===== config.mk =====
export PLATFORM = asap7
export DESIGN_NAME = vga_line_fetcher_flat
export DESIGN_NICKNAME = d
export VERILOG_FILES = /design/src/rtl/vga_line_fetcher_pkg.sv /design/src/rtl/vga_line_fetcher_if.sv /design/src/rtl/vga_line_fetcher_line_change_detect.sv /design/src/rtl/vga_line_fetcher.sv /design/src/flat_wrapper.sv
export SDC_FILE = /design/constraint.sdc
export NUM_CORES = 1
export LEC_CHECK = 0
export BUFFER_PORTS_ARGS = -buffer_cell BUFx2_ASAP7_75t_R
export CORE_MARGIN = 2
export CORE_UTILIZATION = 56
export CORNER = WC
export CTS_CLUSTER_SIZE = 28
export DETAILED_ROUTE_END_ITERATION = 10
export HOLD_SLACK_MARGIN = 12.0
export PLACE_DENSITY = 0.79
export REMOVE_ABC_BUFFERS = 1
export SLEW_MARGIN = 20
export SYNTH_ARGS = -nofsm -noshare
export SYNTH_HDL_FRONTEND = slang
export SYNTH_SLANG_ARGS = --single-unit

===== constraint.sdc =====
# times in ps, capacitances in fF
create_clock -name clk -period 550 [get_ports clk]
set_input_delay 27.5 -clock clk [delete_from_list [all_inputs] [get_ports clk]]
set_output_delay 27.5 -clock clk [all_outputs]
set_load 2 [all_outputs]

===== src/rtl/vga_line_fetcher_pkg.sv =====
// Shared VGA/display constants and the line fetcher FSM encoding.
package vga_line_fetcher_pkg;

    localparam int VC_W      = 10;
    localparam int DATA_W    = 16;
    localparam int V_TOTAL   = 525;
    localparam int V_VISIBLE = 480;

    localparam int               DEF_ADDR_W     = 16;
    localparam int               DEF_CELL_SHIFT = 4;
    localparam int               DEF_BOARD_ROWS = 30;
    localparam logic [15:0]      DEF_BASE_ADDR  = 16'h0100;

    typedef enum logic [1:0] {
        ST_IDLE = 2'd0,
        ST_REQ  = 2'd1,
        ST_WAIT = 2'd2
    } fetch_state_t;

endpackage


===== src/rtl/vga_line_fetcher_if.sv =====
// Read port to the shared game memory: held request, one-cycle grant, later data strobe.
interface vga_line_fetcher_if #(
    parameter int ADDR_W = 16,
    parameter int DATA_W = 16
);
    logic              mem_req;
    logic [ADDR_W-1:0] mem_addr;
    logic              mem_gnt;
    logic              mem_rvalid;
    logic [DATA_W-1:0] mem_rdata;

    modport master (
        output mem_req,
        output mem_addr,
        input  mem_gnt,
        input  mem_rvalid,
        input  mem_rdata
    );

    modport slave (
        input  mem_req,
        input  mem_addr,
        output mem_gnt,
        output mem_rvalid,
        output mem_rdata
    );
endinterface


===== src/rtl/vga_line_fetcher_line_change_detect.sv =====
// Tracks vcount changes and flags the prefetch trigger (last line of a cell row) and row swap.
module vga_line_fetcher_line_change_detect
    import vga_line_fetcher_pkg::*;
#(
    parameter int CELL_SHIFT = DEF_CELL_SHIFT,
    parameter int LINES      = V_TOTAL
) (
    input  logic            clk,
    input  logic            reset,
    input  logic [VC_W-1:0] vcount,
    output logic            trigger,
    output logic            swap,
    output logic [VC_W-1:0] target_row
);

    localparam logic [VC_W-1:0]       LAST_LINE = VC_W'(LINES - 1);
    localparam logic [CELL_SHIFT-1:0] LOW_ONES  = '1;

    logic [VC_W-1:0] vcount_q;
    logic [VC_W-1:0] next_line;
    logic            line_chg;

    always_ff @(posedge clk) begin
        if (!reset) vcount_q <= '0;
        else        vcount_q <= vcount;
    end

    // The frame's last line also triggers so row 0 is ready when vcount wraps.
    always_comb begin
        line_chg   = (vcount != vcount_q);
        trigger    = line_chg && ((vcount[CELL_SHIFT-1:0] == LOW_ONES) || (vcount == LAST_LINE));
        swap       = line_chg && (vcount[CELL_SHIFT-1:0] == '0);
        next_line  = (vcount == LAST_LINE) ? '0 : vcount + VC_W'(1);
        target_row = next_line >> CELL_SHIFT;
    end

endmodule


===== src/rtl/vga_line_fetcher.sv =====
// Prefetches the next board row from game memory and double-buffers it for the VGA bit generator.
module vga_line_fetcher
    import vga_line_fetcher_pkg::*;
#(
    parameter int                ADDR_W     = DEF_ADDR_W,
    parameter logic [ADDR_W-1:0] BASE_ADDR  = DEF_BASE_ADDR,
    parameter int                CELL_SHIFT = DEF_CELL_SHIFT,
    parameter int                BOARD_ROWS = DEF_BOARD_ROWS,
    parameter int                LINES      = V_TOTAL
) (
    input  logic                clk,
    input  logic                reset,
    input  logic [VC_W-1:0]     vcount,
    vga_line_fetcher_if.master  mem,
    output logic [DATA_W-1:0]   curr_line,
    output logic                underrun
);

    fetch_state_t      state, state_nxt;
    logic              trigger, swap;
    logic [VC_W-1:0]   target_row;
    logic [VC_W-1:0]   tgt_row_q;
    logic              req_pend, discard;
    logic [DATA_W-1:0] pending;
    logic              pending_valid;
    logic              in_range, fetch_trig, launch, rd_done, rd_keep;

    vga_line_fetcher_line_change_detect #(
        .CELL_SHIFT (CELL_SHIFT),
        .LINES      (LINES)
    ) u_detect (
        .clk        (clk),
        .reset      (reset),
        .vcount     (vcount),
        .trigger    (trigger),
        .swap       (swap),
        .target_row (target_row)
    );

    always_comb begin
        in_range   = (target_row < VC_W'(BOARD_ROWS));
        fetch_trig = trigger && in_range;
        launch     = (state == ST_IDLE) && (fetch_trig || req_pend);
        rd_done    = (state == ST_WAIT) && mem.mem_rvalid;
        // Data returning in the same cycle as a new trigger is already stale.
        rd_keep    = rd_done && !discard && !trigger;
    end

    always_ff @(posedge clk) begin
        if (!reset) state <= ST_IDLE;
        else        state <= state_nxt;
    end

    always_comb begin
        state_nxt = state;
        case (state)
            ST_IDLE: if (launch)             state_nxt = ST_REQ;
            ST_REQ:  if (mem.mem_gnt)        state_nxt = ST_WAIT;
            ST_WAIT: if (mem.mem_rvalid)     state_nxt = ST_IDLE;
            default:                         state_nxt = ST_IDLE;
        endcase
    end

    always_comb begin
        mem.mem_req = (state == ST_REQ);
    end

    always_ff @(posedge clk) begin
        if (!reset) begin
            mem.mem_addr  <= '0;
            tgt_row_q     <= '0;
            req_pend      <= 1'b0;
            discard       <= 1'b0;
            pending       <= '0;
            pending_valid <= 1'b0;
            curr_line     <= '0;
            underrun      <= 1'b0;
        end else begin
            underrun <= 1'b0;
            if (swap) begin
                curr_line     <= pending_valid ? pending : '0;
                underrun      <= !pending_valid;
                pending_valid <= 1'b0;
            end
            // Rows past the board need no fetch: a blank row is ready immediately.
            if (trigger) begin
                if (!in_range) begin
                    pending       <= '0;
                    pending_valid <= 1'b1;
                    req_pend      <= 1'b0;
                end else begin
                    pending_valid <= 1'b0;
                    tgt_row_q     <= target_row;
                    req_pend      <= (state != ST_IDLE);
                end
                if (state != ST_IDLE) discard <= 1'b1;
            end
            if (launch) begin
                mem.mem_addr <= BASE_ADDR + ADDR_W'(fetch_trig ? target_row : tgt_row_q);
                if (!fetch_trig) req_pend <= 1'b0;
            end
            if (rd_done) discard <= 1'b0;
            if (rd_keep) begin
                pending       <= mem.mem_rdata;
                pending_valid <= 1'b1;
            end
        end
    end

endmodule

===== src/flat_wrapper.sv =====
// flat-port wrapper written by rule: the top's interface ports become plain ports
module vga_line_fetcher_flat import vga_line_fetcher_pkg::*;
#(
    parameter int                ADDR_W     = DEF_ADDR_W,
    parameter logic [ADDR_W-1:0] BASE_ADDR  = DEF_BASE_ADDR,
    parameter int                CELL_SHIFT = DEF_CELL_SHIFT,
    parameter int                BOARD_ROWS = DEF_BOARD_ROWS,
    parameter int                LINES      = V_TOTAL
)
  (clk, reset, vcount, curr_line, underrun, mem_mem_req, mem_mem_addr, mem_mem_gnt, mem_mem_rvalid, mem_mem_rdata);
  vga_line_fetcher_if #(.ADDR_W(ADDR_W)) mem_i ();
  input  logic clk;
  input  logic reset;
  input  logic [VC_W-1:0] vcount;
  output logic [DATA_W-1:0] curr_line;
  output logic underrun;
  output wire logic [$bits(mem_i.mem_req)-1:0] mem_mem_req;
  output wire logic [$bits(mem_i.mem_addr)-1:0] mem_mem_addr;
  input wire logic [$bits(mem_i.mem_gnt)-1:0] mem_mem_gnt;
  input wire logic [$bits(mem_i.mem_rvalid)-1:0] mem_mem_rvalid;
  input wire logic [$bits(mem_i.mem_rdata)-1:0] mem_mem_rdata;
  assign mem_mem_req = mem_i.mem_req;
  assign mem_mem_addr = mem_i.mem_addr;
  assign mem_i.mem_gnt = mem_mem_gnt;
  assign mem_i.mem_rvalid = mem_mem_rvalid;
  assign mem_i.mem_rdata = mem_mem_rdata;
  vga_line_fetcher #(.ADDR_W(ADDR_W), .BASE_ADDR(BASE_ADDR), .CELL_SHIFT(CELL_SHIFT), .BOARD_ROWS(BOARD_ROWS), .LINES(LINES)) u_core (.clk(clk), .reset(reset), .vcount(vcount), .mem(mem_i), .curr_line(curr_line), .underrun(underrun));
endmodule

* After elaboration in Yosys (flattened, before gate mapping)
Cells that the tools add are included.
Storage, ports and cells: bits in registers 70, input bits 30, word-level logic and storage cells 64
Operators by class: add/subtract/negate cells 2, magnitude comparators 1, equality and inequality tests 9, muxes and demuxes 18, bitwise gates (word level) 1, reductions and logical operators 23
Operators with widths (number):
- 2-to-1 mux 16 bit | 4
- adder 9 x 16 -> 16 bit, first input constant | 1
- adder 10 x 1 -> 10 bit, second input constant | 1
- equality test 10 bit, second input constant | 1
- 2-to-1 mux 10 bit | 1
- inequality test 10 bit | 1
- 2-to-1 mux 1 bit | 8
- AND reduction 2 bit | 4
- logical AND 1 bit | 7
- < comparator 6 x 5 -> 1 bit, second input constant | 1
- 2-to-1 mux 2 bit | 3
- 2-to-1 mux 6 bit | 1
- one-hot mux 2 bit (3 select lines) | 1
- equality test 4 bit, second input constant | 1
- zero test 4 bit | 1
- inequality test 2 x 1 -> 1 bit, second input constant | 2
- inequality test 2 bit, second input constant | 2
- nonzero test 2 bit | 2
- zero test 1 bit | 3
- AND reduction 3 bit | 1
- nonzero test 3 bit | 1
- equality test 2 x 1 -> 1 bit, second input constant | 1
- equality test 2 bit, second input constant | 1
- zero test 2 bit | 1
- 3 further kinds | 4

* Longest topological paths before layout
Gate-level depths: netlist of run 1.
depth in word-level cells 8, mapped depth 9, depth with buffers taken out 6

* Cells and area by module
From an unflattened synthesis of run 1, not the netlist that was laid out.
Unflattened totals: cells, all modules 357, area, all modules 45.621 µm²
Modules (own cells, without submodules):
- vga_line_fetcher | instances 1, cells each 291, area each 36.756 µm², sequential area each 17.204 µm²
- vga_line_fetcher_line_change_detect | instances 1, cells each 66, area each 8.865 µm², sequential area each 2.916 µm²

* Least setup slack after synthesis of run 1
OpenSTA, ideal clock, no wires.
path kind register -> register, start register u_core.u_detect.vcount_q[1], end register u_core.pending[10], library setup time 27.3 ps, arrival time 445.6 ps, setup slack 77.1 ps, cell stages (with the launch flop) 9, clock period less this slack 472.9 ps, cells stage by stage DFFHQNx1 -> AO22x1 -> OR5x1 -> OR3x1 -> AND2x4 -> NOR2x1 -> BUFx3 -> AO32x1 -> BUFx3
On the way: cells in the longest elaborated chain, start to end 6, elaborated cells between the ends (all ways) 8, those cells by class 2 x eq/ne; 1 x mux; 5 x reduce/logical
RTL lines:
- from (decl) | RTL line vga_line_fetcher_line_change_detect.sv:19 | logic [VC_W-1:0] vcount_q;
- from (signal assigned) | RTL line vga_line_fetcher_line_change_detect.sv:25 | else vcount_q <= vcount;
- inequality test 10 bit (*) | RTL line vga_line_fetcher_line_change_detect.sv:30 | line_chg = (vcount != vcount_q);
- logical AND 1 bit (*) | RTL line vga_line_fetcher_line_change_detect.sv:31 | trigger = line_chg && ((vcount[CELL_SHIFT-1:0] == LOW_ONES) || (vcount == LAST_LINE));
- zero test 1 bit | RTL line vga_line_fetcher.sv:46 | rd_keep = rd_done && !discard && !trigger;
- logical AND 1 bit | RTL line vga_line_fetcher.sv:46
- inequality test 2 bit (no line) or nonzero test 2 bit (tied branches)
- AND reduction 2 bit (no line)
- to (signal assigned) | RTL line vga_line_fetcher.sv:104 | pending <= mem.mem_rdata;
- to (decl) | RTL line vga_line_fetcher.sv:24 | logic [DATA_W-1:0] pending;
Mark *: on every way between the ends. The rest lies on a longest branch, timed or not. A chain may end at the register's enable or synchronous reset.

* Worst setup path after layout of run 1
start register u_core.u_detect.vcount_q[1], end register u_core.pending[4]
Same word-level chain as after synthesis.

==> results of run 1 <==
-- power groups by stage --
stage / clock, mW / sequential (mW) / combinational, mW
finish: 0.110 / 0.105 / 0.0242
global route: 0.114 / 0.105 / 0.0255
CTS: 0.110 / 0.105 / 0.0231
detailed placement: 0 / 0.109 / 0.0172
global placement: 0 / 0.109 / 0.0171
floorplan: 0 / 0.109 / 0.0104
-- metrics by stage --
step | cell area [um^2] | total power, mW
2_1_floorplan | 38.7 | 0.120
3_3_place_gp | 44.5 | 0.126
3_5_place_dp | 44.5 | 0.126
4_1_cts | 52.2 | 0.238
5_1_grt | 52.9 | 0.244
6_report | 52.9 | 0.239
-- cell families after synthesis --
| family | count (synthesis) | share of synthesized area |
|---|---|---|
| xor gates and xnor gates | 10 | 0.0394 |
| buffers and inverters | 90 | 0.130 |
| and+or+nand+nor | 92 | 0.210 |
| AOI/OAI and AO/OA | 69 | 0.190 |
| other | 1 | 0.00105 |
| DFF | 61 | 0.429 |
-- what timing repair did --
action	CTS	global route
hold endpoints to repair	34	10
hold buffers	70	10
endpoints found under the setup margin	0	0
-- registers in the layout, indices dropped and copies added (netlist names) --
signal and cells:
u_core.curr_line 16, u_core.discard 1, u_core.mem.mem_addr 7, u_core.pending 16, u_core.pending_valid 1, u_core.req_pend 1, u_core.state 2, u_core.tgt_row_q 6
u_core.u_detect.vcount_q 10, u_core.underrun 1
-- worst min path at each step --
stage / start / end / slack (ps)
after floorplan: reset / u_core.discard$_SDFFE_PP0P_ / 30
after global placement: mem_mem_rdata[13] / u_core.pending[13]$_SDFFE_PN0P_ / 69
after detailed placement: mem_mem_rdata[8] / u_core.pending[8]$_SDFFE_PN0P_ / 70
after CTS: mem_mem_rdata[9] / u_core.pending[9]$_SDFFE_PN0P_ / 12
after global routing: mem_mem_rdata[12] / u_core.pending[12]$_SDFFE_PN0P_ / 11
final: mem_mem_rdata[12] / u_core.pending[12]$_SDFFE_PN0P_ / 17
-- routing by layer --
layer  up-vias  GRT usage  wire length [um]
M7           -          0                 0
M6           0          0                 0
M5           0     0.0314                47
M4          53     0.0172                63
M3         136      0.120               380
M2        1593      0.129               311
M1        1275          -                 -
-- cells in the mapped netlist --
cell type   n  area (um^2)
AND2x2     36         3.15
AND2x4      1        0.146
AND3x1     25         2.19
AND4x1      1        0.102
AND4x2      4        0.467
AND5x1      1        0.117
AND5x2      1        0.292
AO21x1      6        0.525
AO221x1     1        0.146
AO22x1      1        0.131
AO32x1     16         1.87
AOI211x1    1        0.175
AOI21x1     5        0.583
AOI221x1    1        0.204
AOI22x1     2        0.292
BUFx2      23         1.68
BUFx3      12         1.05
BUFx5       1        0.117
BUFx6f      2        0.292
DFFHQNx1   61         17.8
INVx1      52         2.27
NAND2x1     5        0.437
NOR2x1      5        0.437
NOR3x1      2        0.321
OA211x2     6        0.700
OA21x2     25         2.55
OA22x2      1        0.146
OA31x2      1        0.219
OAI21x1     3        0.350
OR2x2       1       0.0875
OR2x4       1        0.117
OR3x1       6        0.525
OR4x1       2        0.204
OR5x1       1        0.117
TIELOx1     1       0.0437
XNOR2x1     2        0.350
XNOR2x2     7         1.12
XOR2x2      1        0.160
-- area by class of cell --
cell class	instances	area, um^2
Fill cell	333	18.5
Multi-Input combinational cell	171	18.2
Sequential cell	61	17.8
Timing Repair Buffer	135	9.84
Clock buffer	15	2.49
Inverter	52	2.27
Tap cell	62	1.81
Tie cell	9	0.394
Clock inverter	1	0.0729
-- worst max-delay path: stages, from the launching register on --
cell and delay [ps]:
DFFHQNx1 92, AO22x1 46, OR5x1 84, OR3x1 66, AND2x4 44, NOR2x1 74
AO32x1 55, BUFx2 29
==> impl_metrics.csv, run 1 <==
group,metric,value,unit
worst_setup_path,rrSetupSlack,38,ps
grt,grt_pass1_wl,1280,um
run_status,status,"completed",
clocking,postCtsSetupRepairBufs,0,
clocking,cts_tree,"built",
final_layout,layout_commonest_cell,"BUFx2",
placement,io_buffers,54,
worst_setup_path,timing.rr.start,"u_core.u_detect.vcount_q[1]$_SDFF_PN0_",
route,wl_per_cell,1.59,um
clocking,cts_sinks,61,
power,seq_power_share,0.439,
floorplan,core_area,71.4,um^2
worst_setup_path,worst_r2r_path_depth,7,
timing,setup_viol,0,
grt,grt_pass1_vias,2849,
route,route.vias.total,3057,
power,p_int,187,uW
power,combPwrFrac,0.101,
final_layout,antenna_cells,0,
route,avgViaCountPerCell,6.04,
timing,drv_slew,0,
flow_run,drv_cap,0,
grt,grt_usage,0.0608,
placement,dp_slack,69.4,ps
worst_setup_path,crit_path_end,"u_core.pending[4]$_SDFFE_PN0P_",
hold_path,hold_path_class,"input pin to register",
worst_setup_path,required,625,ps
timing,hold-worst-slack,16.7,ps
logic_synthesis,ys_warn_count,1,
final_layout,finish.utilization,0.741,
logic_synthesis,syn_inst,323,
timing,fin_ws,37.9,ps
timing,slew_headroom,0.398,
placement,gp_congestion,0.523,
clocking,htreeDepth,3,
clocking,cts.clk_slew.worst_paths,49,ps
final_layout,layoutNonFillerInstCount,506,
timing,skew,9.91,ps
placement,place_hpwl,539,um
worst_setup_path,r2r_end,"u_core.pending[4]$_SDFFE_PN0P_",
floorplan,initial_core_util,0.581,
route,post-route-drc-count,0,
timing,worstMarginPinSlew,193,ps
worst_setup_path,arrival,587,ps
logic_synthesis,synth_area_per_cell,0.128,um^2
worst_setup_path,crit_path_start_kind,"register",
final_layout,final_cell_mix,"BUFx2, DFFHQNx1, INVx1",
logic_synthesis,synth_area,41.5,um^2
timing,rsz0062_at_grt,"false",
worst_setup_path,end_kind,"register",
final_layout,num-nets-final,469,
timing,tns,0,ps
power,vdd_drop_max,1.58,mV
route,initialDrtViolationCount,76,
placement,placed_cells,410,
power,leakage,720,nW
timing,fmax,1950,MHz
grt,overflow,0,
power,clkPwrFrac,0.460,
floorplan,die_x,12.6,um
clocking,numCtsBuffers,9,
floorplan,die_area,159,um^2
floorplan,die_h,12.6,um
clocking,clock_latency,95,ps
clocking,post_cts_resize_count,0,
clocking,clockBufferDepth,2,
logic_synthesis,ys_ff_latch,61,
hold_path,holdPathStages,4,
route,drtPass1Iterations,3,
logic_synthesis,yosysUniqueCellTypes,38,
logic_synthesis,ys_seq_area_frac,0.429,
floorplan,rows,31,
worst_setup_path,path_max_fanout,16,
worst_setup_path,worst-setup-path-type,"register to register",
power,switchingPower,50.6,uW
timing,period_minus_slack,512,ps
power,switching_share,0.212,
floorplan,ios,64,
clocking,root_buffer,"BUFx2",
route,drt_wl_total,803,um
timing,hold_viol,0,
route,ant_nets,0,
worst_setup_path,crit_start,"u_core.u_detect.vcount_q[1]$_SDFF_PN0_",
power,p_per_area,4510,mW/mm^2
final_layout,area_delta_synth_final,27.6,%
timing,period_share,0.931,
final_layout,drive_gt1_frac,0.532,
grt,grt_max_degree,34,
Note: power is estimated with default switching activity, not from simulation.
==> run 2, diff against run 1 <==
--- a/config.mk
+++ b/config.mk
@@ -7,12 +7,12 @@
 export LEC_CHECK = 0
 export BUFFER_PORTS_ARGS = -buffer_cell BUFx2_ASAP7_75t_R
 export CORE_MARGIN = 2
-export CORE_UTILIZATION = 56
+export CORE_UTILIZATION = 60
 export CORNER = WC
 export CTS_CLUSTER_SIZE = 28
 export DETAILED_ROUTE_END_ITERATION = 10
 export HOLD_SLACK_MARGIN = 12.0
-export PLACE_DENSITY = 0.79
+export PLACE_DENSITY = 0.84
 export REMOVE_ABC_BUFFERS = 1
 export SLEW_MARGIN = 20
 export SYNTH_ARGS = -nofsm -noshare
==> constraint.sdc (replaced) <==
# times in ps, capacitances in fF
create_clock -name clk -period 630 [get_ports clk]
set_input_delay 31.5 -clock clk [delete_from_list [all_inputs] [get_ports clk]]
set_output_delay 31.5 -clock clk [all_outputs]
set_load 2 [all_outputs]
==> run 2 against run 1 <==
Compared with the run above: global-route usage up 0.48 points; via count shrank 1.9%; power fell by 25%; die area down 4.6%; flip-flop and latch count stayed put; final cell count decreased by 3.2%; critical path type unchanged.
==> impl_metrics.csv, run 2 (synthesis results as in run 1) <==
group,metric,value,unit
run_status,status,"completed",
final_layout,drive_gt1_frac,0.516,
final_layout,largest_registers,"u_core.curr_line: 16 flops, u_core.pending: 16 flops, u_core.u_detect.vcount_q: 10 flops",
worst_setup_path,path_max_fanout,16,
grt,m2_usage,0.137,
worst_setup_path,required,700,ps
worst_setup_path,worst-setup-path-type,"register to register",
clocking,post_cts_resize_count,0,
timing,setup_viol,0,
clocking,clockBufferDepth,2,
grt,top_usage_layer,"M2",
worst_setup_path,end_kind,"register",
grt,overflow,0,
route,initialDrtViolationCount,65,
route,wl_per_cell,1.66,um
placement,gp_congestion,0.506,
clocking,numCtsBuffers,9,
floorplan,die_h,12.3,um
timing,drv_slew,0,
clocking,htreeDepth,3,
timing,hold_viol,0,
timing,period_share,0.771,
floorplan,rows,30,
route,route.vias.total,2999,
clocking,clock_latency,93,ps
flow_run,drv_cap,0,
final_layout,final_cell_mix,"BUFx2, DFFHQNx1, INVx1",
final_layout,ff_latch_area,17.8,um^2
route,avgViaCountPerCell,6.12,
floorplan,initial_core_util,0.624,
clocking,cts.clk_slew.worst_paths,50,ps
grt,grtUsagem4,0.0210,
route,post-route-drc-count,0,
hold_path,holdPathEnd,"u_core.pending[4]$_SDFFE_PN0P_",
placement,place_hpwl,549,um
placement,dp_slack,152,ps
hold_path,hold_path_class,"input pin to register",
clocking,root_buffer,"BUFx2",
final_layout,antenna_cells,0,
grt,grt_max_degree,40,
worst_setup_path,worst_r2r_path_depth,6,
timing,fin_ws,144,ps
power,vdd_drop_max,0.866,mV
final_layout,area_delta_synth_final,22.9,%
timing,period_minus_slack,486,ps
placement,io_buffers,54,
worst_setup_path,crit_path_start_kind,"register",
timing,slew_headroom,0.403,
worst_setup_path,rrSetupSlack,144,ps
route,drt_wl_total,811,um
floorplan,core_area,66.5,um^2
final_layout,nFillCells,320,
grt,grt_pass1_vias,2915,
final_layout,layout_commonest_cell,"BUFx2",
timing,skew,8.80,ps
clocking,cts_tree,"built",
hold_path,holdPathStages,4,
final_layout,num-nets-final,455,
floorplan,die_x,12.3,um
worst_setup_path,arrival,556,ps
timing,worstMarginPinSlew,191,ps
route,drtPass1Iterations,3,
grt,m3_usage,0.131,
timing,tns,0,ps
floorplan,die_area,152,um^2
power,p_per_area,3490,mW/mm^2
floorplan,ios,64,
final_layout,multi_input_area,18.2,um^2
timing,fmax,2060,MHz
hold_path,min-delay-start,"mem_mem_rdata[4]",
worst_setup_path,r2r_end,"u_core.pending[10]$_SDFFE_PN0P_",
grt,grt_usage,0.0656,
route,ant_nets,0,
timing,rsz0062_at_grt,"false",
worst_setup_path,timing.rr.start,"u_core.u_detect.vcount_q[1]$_SDFF_PN0_",
clocking,cts_sinks,61,
power,leakage,677,nW
grt,grt_pass1_wl,1300,um
==> run 2: power breakdown <==
part	leakage, nW	switching [mW]	internal [mW]
Clock	27.9	0.0320	0.0340
Sequential	157	0.000613	0.0907
Combinational	492	0.00942	0.0107
==> run 2: routing by layer <==
layer / routed length, um / part of all wire
M2: 285 / 0.35
M5: 48 / 0.059
M4: 81 / 0.10
M6: 0 / 0
M7: 0 / 0
M3: 395 / 0.49
==> run 2: timing repair <==
item                      in CTS  in global routing
hold endpoints to repair      35                  5
setup buffers                  0                  0
hold buffers                  61                  5
==> run 2: worst max-delay path by stage <==
| stage | startpoint | end | slack, ps | cells after the start |
|---|---|---|---|---|
| after floorplan | u_core.u_detect.vcount_q[1]$_SDFF_PN0_ | u_core.mem.mem_addr[5]$_SDFFE_PN0P_ | 173 | 6 |
| after global placement | u_core.u_detect.vcount_q[1]$_SDFF_PN0_ | u_core.mem.mem_addr[5]$_SDFFE_PN0P_ | 159 | 6 |
| after detailed placement | u_core.u_detect.vcount_q[1]$_SDFF_PN0_ | u_core.mem.mem_addr[5]$_SDFFE_PN0P_ | 152 | 6 |
| after CTS | u_core.u_detect.vcount_q[1]$_SDFF_PN0_ | u_core.mem.mem_addr[5]$_SDFFE_PN0P_ | 144 | 6 |
| after global routing | u_core.u_detect.vcount_q[1]$_SDFF_PN0_ | u_core.pending[10]$_SDFFE_PN0P_ | 127 | 6 |
| final | u_core.u_detect.vcount_q[1]$_SDFF_PN0_ | u_core.pending[10]$_SDFFE_PN0P_ | 144 | 6 |
==> run 2: per-stage QoR <==
step	cells	power (mW)	hold slack [ps]	area (um^2)	utilization
after floorplan	293	0.104	34.4	38.7	-
after global placement	408	0.110	73.2	44.4	0.668
after detailed placement	408	0.110	73.8	44.4	0.668
after CTS	485	0.177	16.1	50.6	0.761
after global routing	490	0.183	12.2	50.9	0.766
final	490	0.178	20.4	50.9	0.766
==> run 2: worst max-delay path, stage by stage (launching register included) <==
cell and delay, ps:
DFFHQNx1 91, AO22x1 45, OR5x1 84, OR3x1 67, AND2x4 44, NOR2x1 74, AO32x1 55
==> run 2: final cells by class <==
cell class                 instances  share of cell area
multi-input combinational        171               0.358
sequential                        61               0.349
timing repair buffer             121               0.173
inverter                          52              0.0446
tap                               60              0.0343
clock buffer                      15              0.0318
tie                                9             0.00773
clock inverter                     1             0.00143
==> run 3, diff against run 2 <==
--- a/config.mk
+++ b/config.mk
@@ -7,12 +7,12 @@
 export LEC_CHECK = 0
 export BUFFER_PORTS_ARGS = -buffer_cell BUFx2_ASAP7_75t_R
 export CORE_MARGIN = 2
-export CORE_UTILIZATION = 60
+export CORE_UTILIZATION = 50
 export CORNER = WC
 export CTS_CLUSTER_SIZE = 28
 export DETAILED_ROUTE_END_ITERATION = 10
 export HOLD_SLACK_MARGIN = 12.0
-export PLACE_DENSITY = 0.84
+export PLACE_DENSITY = 0.74
 export REMOVE_ABC_BUFFERS = 1
 export SLEW_MARGIN = 20
 export SYNTH_ARGS = -nofsm -noshare
==> constraint.sdc (replaced) <==
# times in ps, capacitances in fF
create_clock -name clk -period 410 [get_ports clk]
set_input_delay 20.5 -clock clk [delete_from_list [all_inputs] [get_ports clk]]
set_output_delay 20.5 -clock clk [all_outputs]
set_load 2 [all_outputs]
==> run 3 against run 2 <==
Compared with the run above: register-to-register slack worse by 170 ps; wire length rose by 5.9%; count of clock-buffer cells in the layout unchanged; worst setup slack worse by 170 ps; non-clock buffer count increased by 43; largest power group unchanged; sequential share of layout area decreased by 2.8 points; cell area rose by 8.7%; sequential power rose by 54%; the flow now finishes with violations (setup timing); highest routed layer unchanged; critical path depth stayed put.
==> impl_metrics.csv, run 3 (synthesis results as in run 1) <==
group,metric,value,unit
run_status,status,"finished, violations left",
run_status,violations,"setup timing",
grt,grt_usage,0.0630,
timing,setup_viol,46,
worst_setup_path,arrival,507,ps
timing,drv_slew,0,
timing,fin_ws,-24.0,ps
worst_setup_path,crit_path_start_kind,"register",
floorplan,initial_core_util,0.516,
power,switchingPower,66.5,uW
worst_setup_path,path_cells,"AND2x2 > OR5x1 > NOR3x1 > OA31x2 > OA211x2 > AO21x1",
final_layout,ff_latch_area,17.8,um^2
final_layout,layoutNonFillerInstCount,540,
grt,grt_max_degree,39,
final_layout,nFillCells,432,
timing,fmax,2300,MHz
grt,grt_pass1_vias,3218,
timing,hold-worst-slack,17.9,ps
timing,period_minus_slack,434,ps
grt,overflow,0,
timing,skew,8.40,ps
clocking,cts_sinks,61,
power,seq_power_share,0.489,
placement,gp_congestion,0.529,
route,route.vias.total,3164,
route,drt_wl_total,859,um
floorplan,die_h,13.1,um
worst_setup_path,timing.rr.start,"u_core.u_detect.vcount_q[2]$_SDFF_PN0_",
floorplan,core_area,80.4,um^2
final_layout,multi_input_area,18.6,um^2
hold_path,hold_path_class,"input pin to register",
final_layout,largest_registers,"u_core.curr_line: 16 flops, u_core.pending: 16 flops, u_core.u_detect.vcount_q: 10 flops",
route,drtPass1Iterations,2,
worst_setup_path,cp.buffers_inverters,0,
power,p_int,220,uW
final_layout,antenna_cells,0,
route,initialDrtViolationCount,80,
worst_setup_path,required,483,ps
floorplan,rows,33,
floorplan,ios,64,
power,p_per_area,5180,mW/mm^2
flow_run,drv_cap,0,
placement,place_hpwl,592,um
worst_setup_path,max_stage_delay,91,ps
route,wl_per_cell,1.59,um
timing,slew_headroom,0.475,
final_layout,layout_commonest_cell,"BUFx2",
placement,io_buffers,54,
timing,period_share,1.06,
clocking,clock_latency,94,ps
hold_path,min-delay-start,"vcount[1]",
final_layout,num-nets-final,499,
worst_setup_path,cp_top_family,"simple AND/OR/NAND/NOR gates",
floorplan,die_x,13.1,um
route,avgViaCountPerCell,5.86,
worst_setup_path,path_max_fanout,8,
worst_setup_path,crit_start,"u_core.u_detect.vcount_q[2]$_SDFF_PN0_",
final_layout,area_delta_synth_final,33.6,%
route,ant_nets,0,
worst_setup_path,end_kind,"register",
clocking,numCtsBuffers,9,
final_layout,final_cell_mix,"BUFx2, DFFHQNx1, INVx1",
clocking,cts.clk_slew.worst_paths,48,ps
worst_setup_path,worst-setup-path-type,"register to register",
timing,hold_viol,0,
floorplan,die_area,172,um^2
clocking,root_buffer,"BUFx2",
worst_setup_path,critPathSlowestCell,"DFFHQNx1",
power,vdd_drop_max,1.80,mV
power,leakage,774,nW
final_layout,drive_gt1_frac,0.565,
power,clkPwrFrac,0.383,
route,post-route-drc-count,0,
clocking,cts_tree,"built",
power,combPwrFrac,0.128,
timing,rsz0062_at_grt,"true",
grt,grt_pass1_wl,1400,um
timing,worstMarginPinSlew,168,ps
clocking,htreeDepth,3,
clocking,clockBufferDepth,2,
power,switching_share,0.232,
placement,placed_cells,444,
==> run 3: worst paths after layout <==
| check | endpoint | depth (start not counted) | slack [ps] |
|---|---|---|---|
| max reg2reg | u_core.mem.mem_addr[1]$_SDFFE_PN0P_ | 6 | -24 |
| max | u_core.mem.mem_addr[1]$_SDFFE_PN0P_ | 6 | -24 |
| min | u_core.u_detect.vcount_q[1]$_SDFF_PN0_ | 4 | 18 |
| min reg2reg | u_core.underrun$_SDFF_PN0_ | 1 | 88 |
==> run 3: routing by layer <==
| layer | routed length [um] | GRT usage | vias to the layer above |
|---|---|---|---|
| M3 | 424 | 0.133 | 122 |
| M7 | 0 | 0 | - |
| M1 | - | - | 1336 |
| M5 | 37 | 0.0220 | 0 |
| M6 | 0 | 0 | 0 |
| M2 | 332 | 0.128 | 1664 |
| M4 | 64 | 0.0215 | 42 |
==> run 3: tightest hold or removal path: cells and delay by family <==
| kind | cells | cell delay [ps] |
|---|---|---|
| AND/OR/NAND/NOR | 1 | 29 |
| buffers and inverters | 3 | 89 |
==> run 3: area by class of cell <==
type	instances	area share
Clock buffer	15	0.0319
Clock inverter	1	0.00132
Inverter	52	0.0411
Multi-Input combinational cell	172	0.336
Sequential cell	61	0.321
Tap cell	66	0.0347
Tie cell	9	0.00711
Timing Repair Buffer	164	0.227
==> run 3: what timing repair did <==
action | CTS | global route
setup buffers | 1 | 0
gates resized for setup | 9 | 0
setup endpoints to repair | 46 | 47
gates cloned | 2 | 0
pin swaps | 15 | 5
hold buffers | 75 | 2
hold endpoints to repair | 38 | 2
==> run 3: stage by stage <==
step	util	power (mW)	worst slack [ps]	TNS (ps)	cell area, um^2
floorplan	-	0.160	-47.0	-551	38.7
detailed placement	0.588	0.173	-33.7	-1204	47.3
finish	0.689	0.287	-24.0	-742	55.4
global route	0.689	0.295	-39.9	-1393	55.4
global placement	0.588	0.173	-23.4	-859	47.3
CTS	0.688	0.287	-26.4	-776	55.2
==> run 3: power groups by stage <==
stage          registers, mW  clock network (mW)  logic [mW]
3_5_place_dp           0.146                   0      0.0265
6_report               0.141               0.110      0.0368
5_1_grt                0.141               0.115      0.0389
3_3_place_gp           0.146                   0      0.0261
2_1_floorplan          0.146                   0      0.0139
4_1_cts                0.141               0.110      0.0364
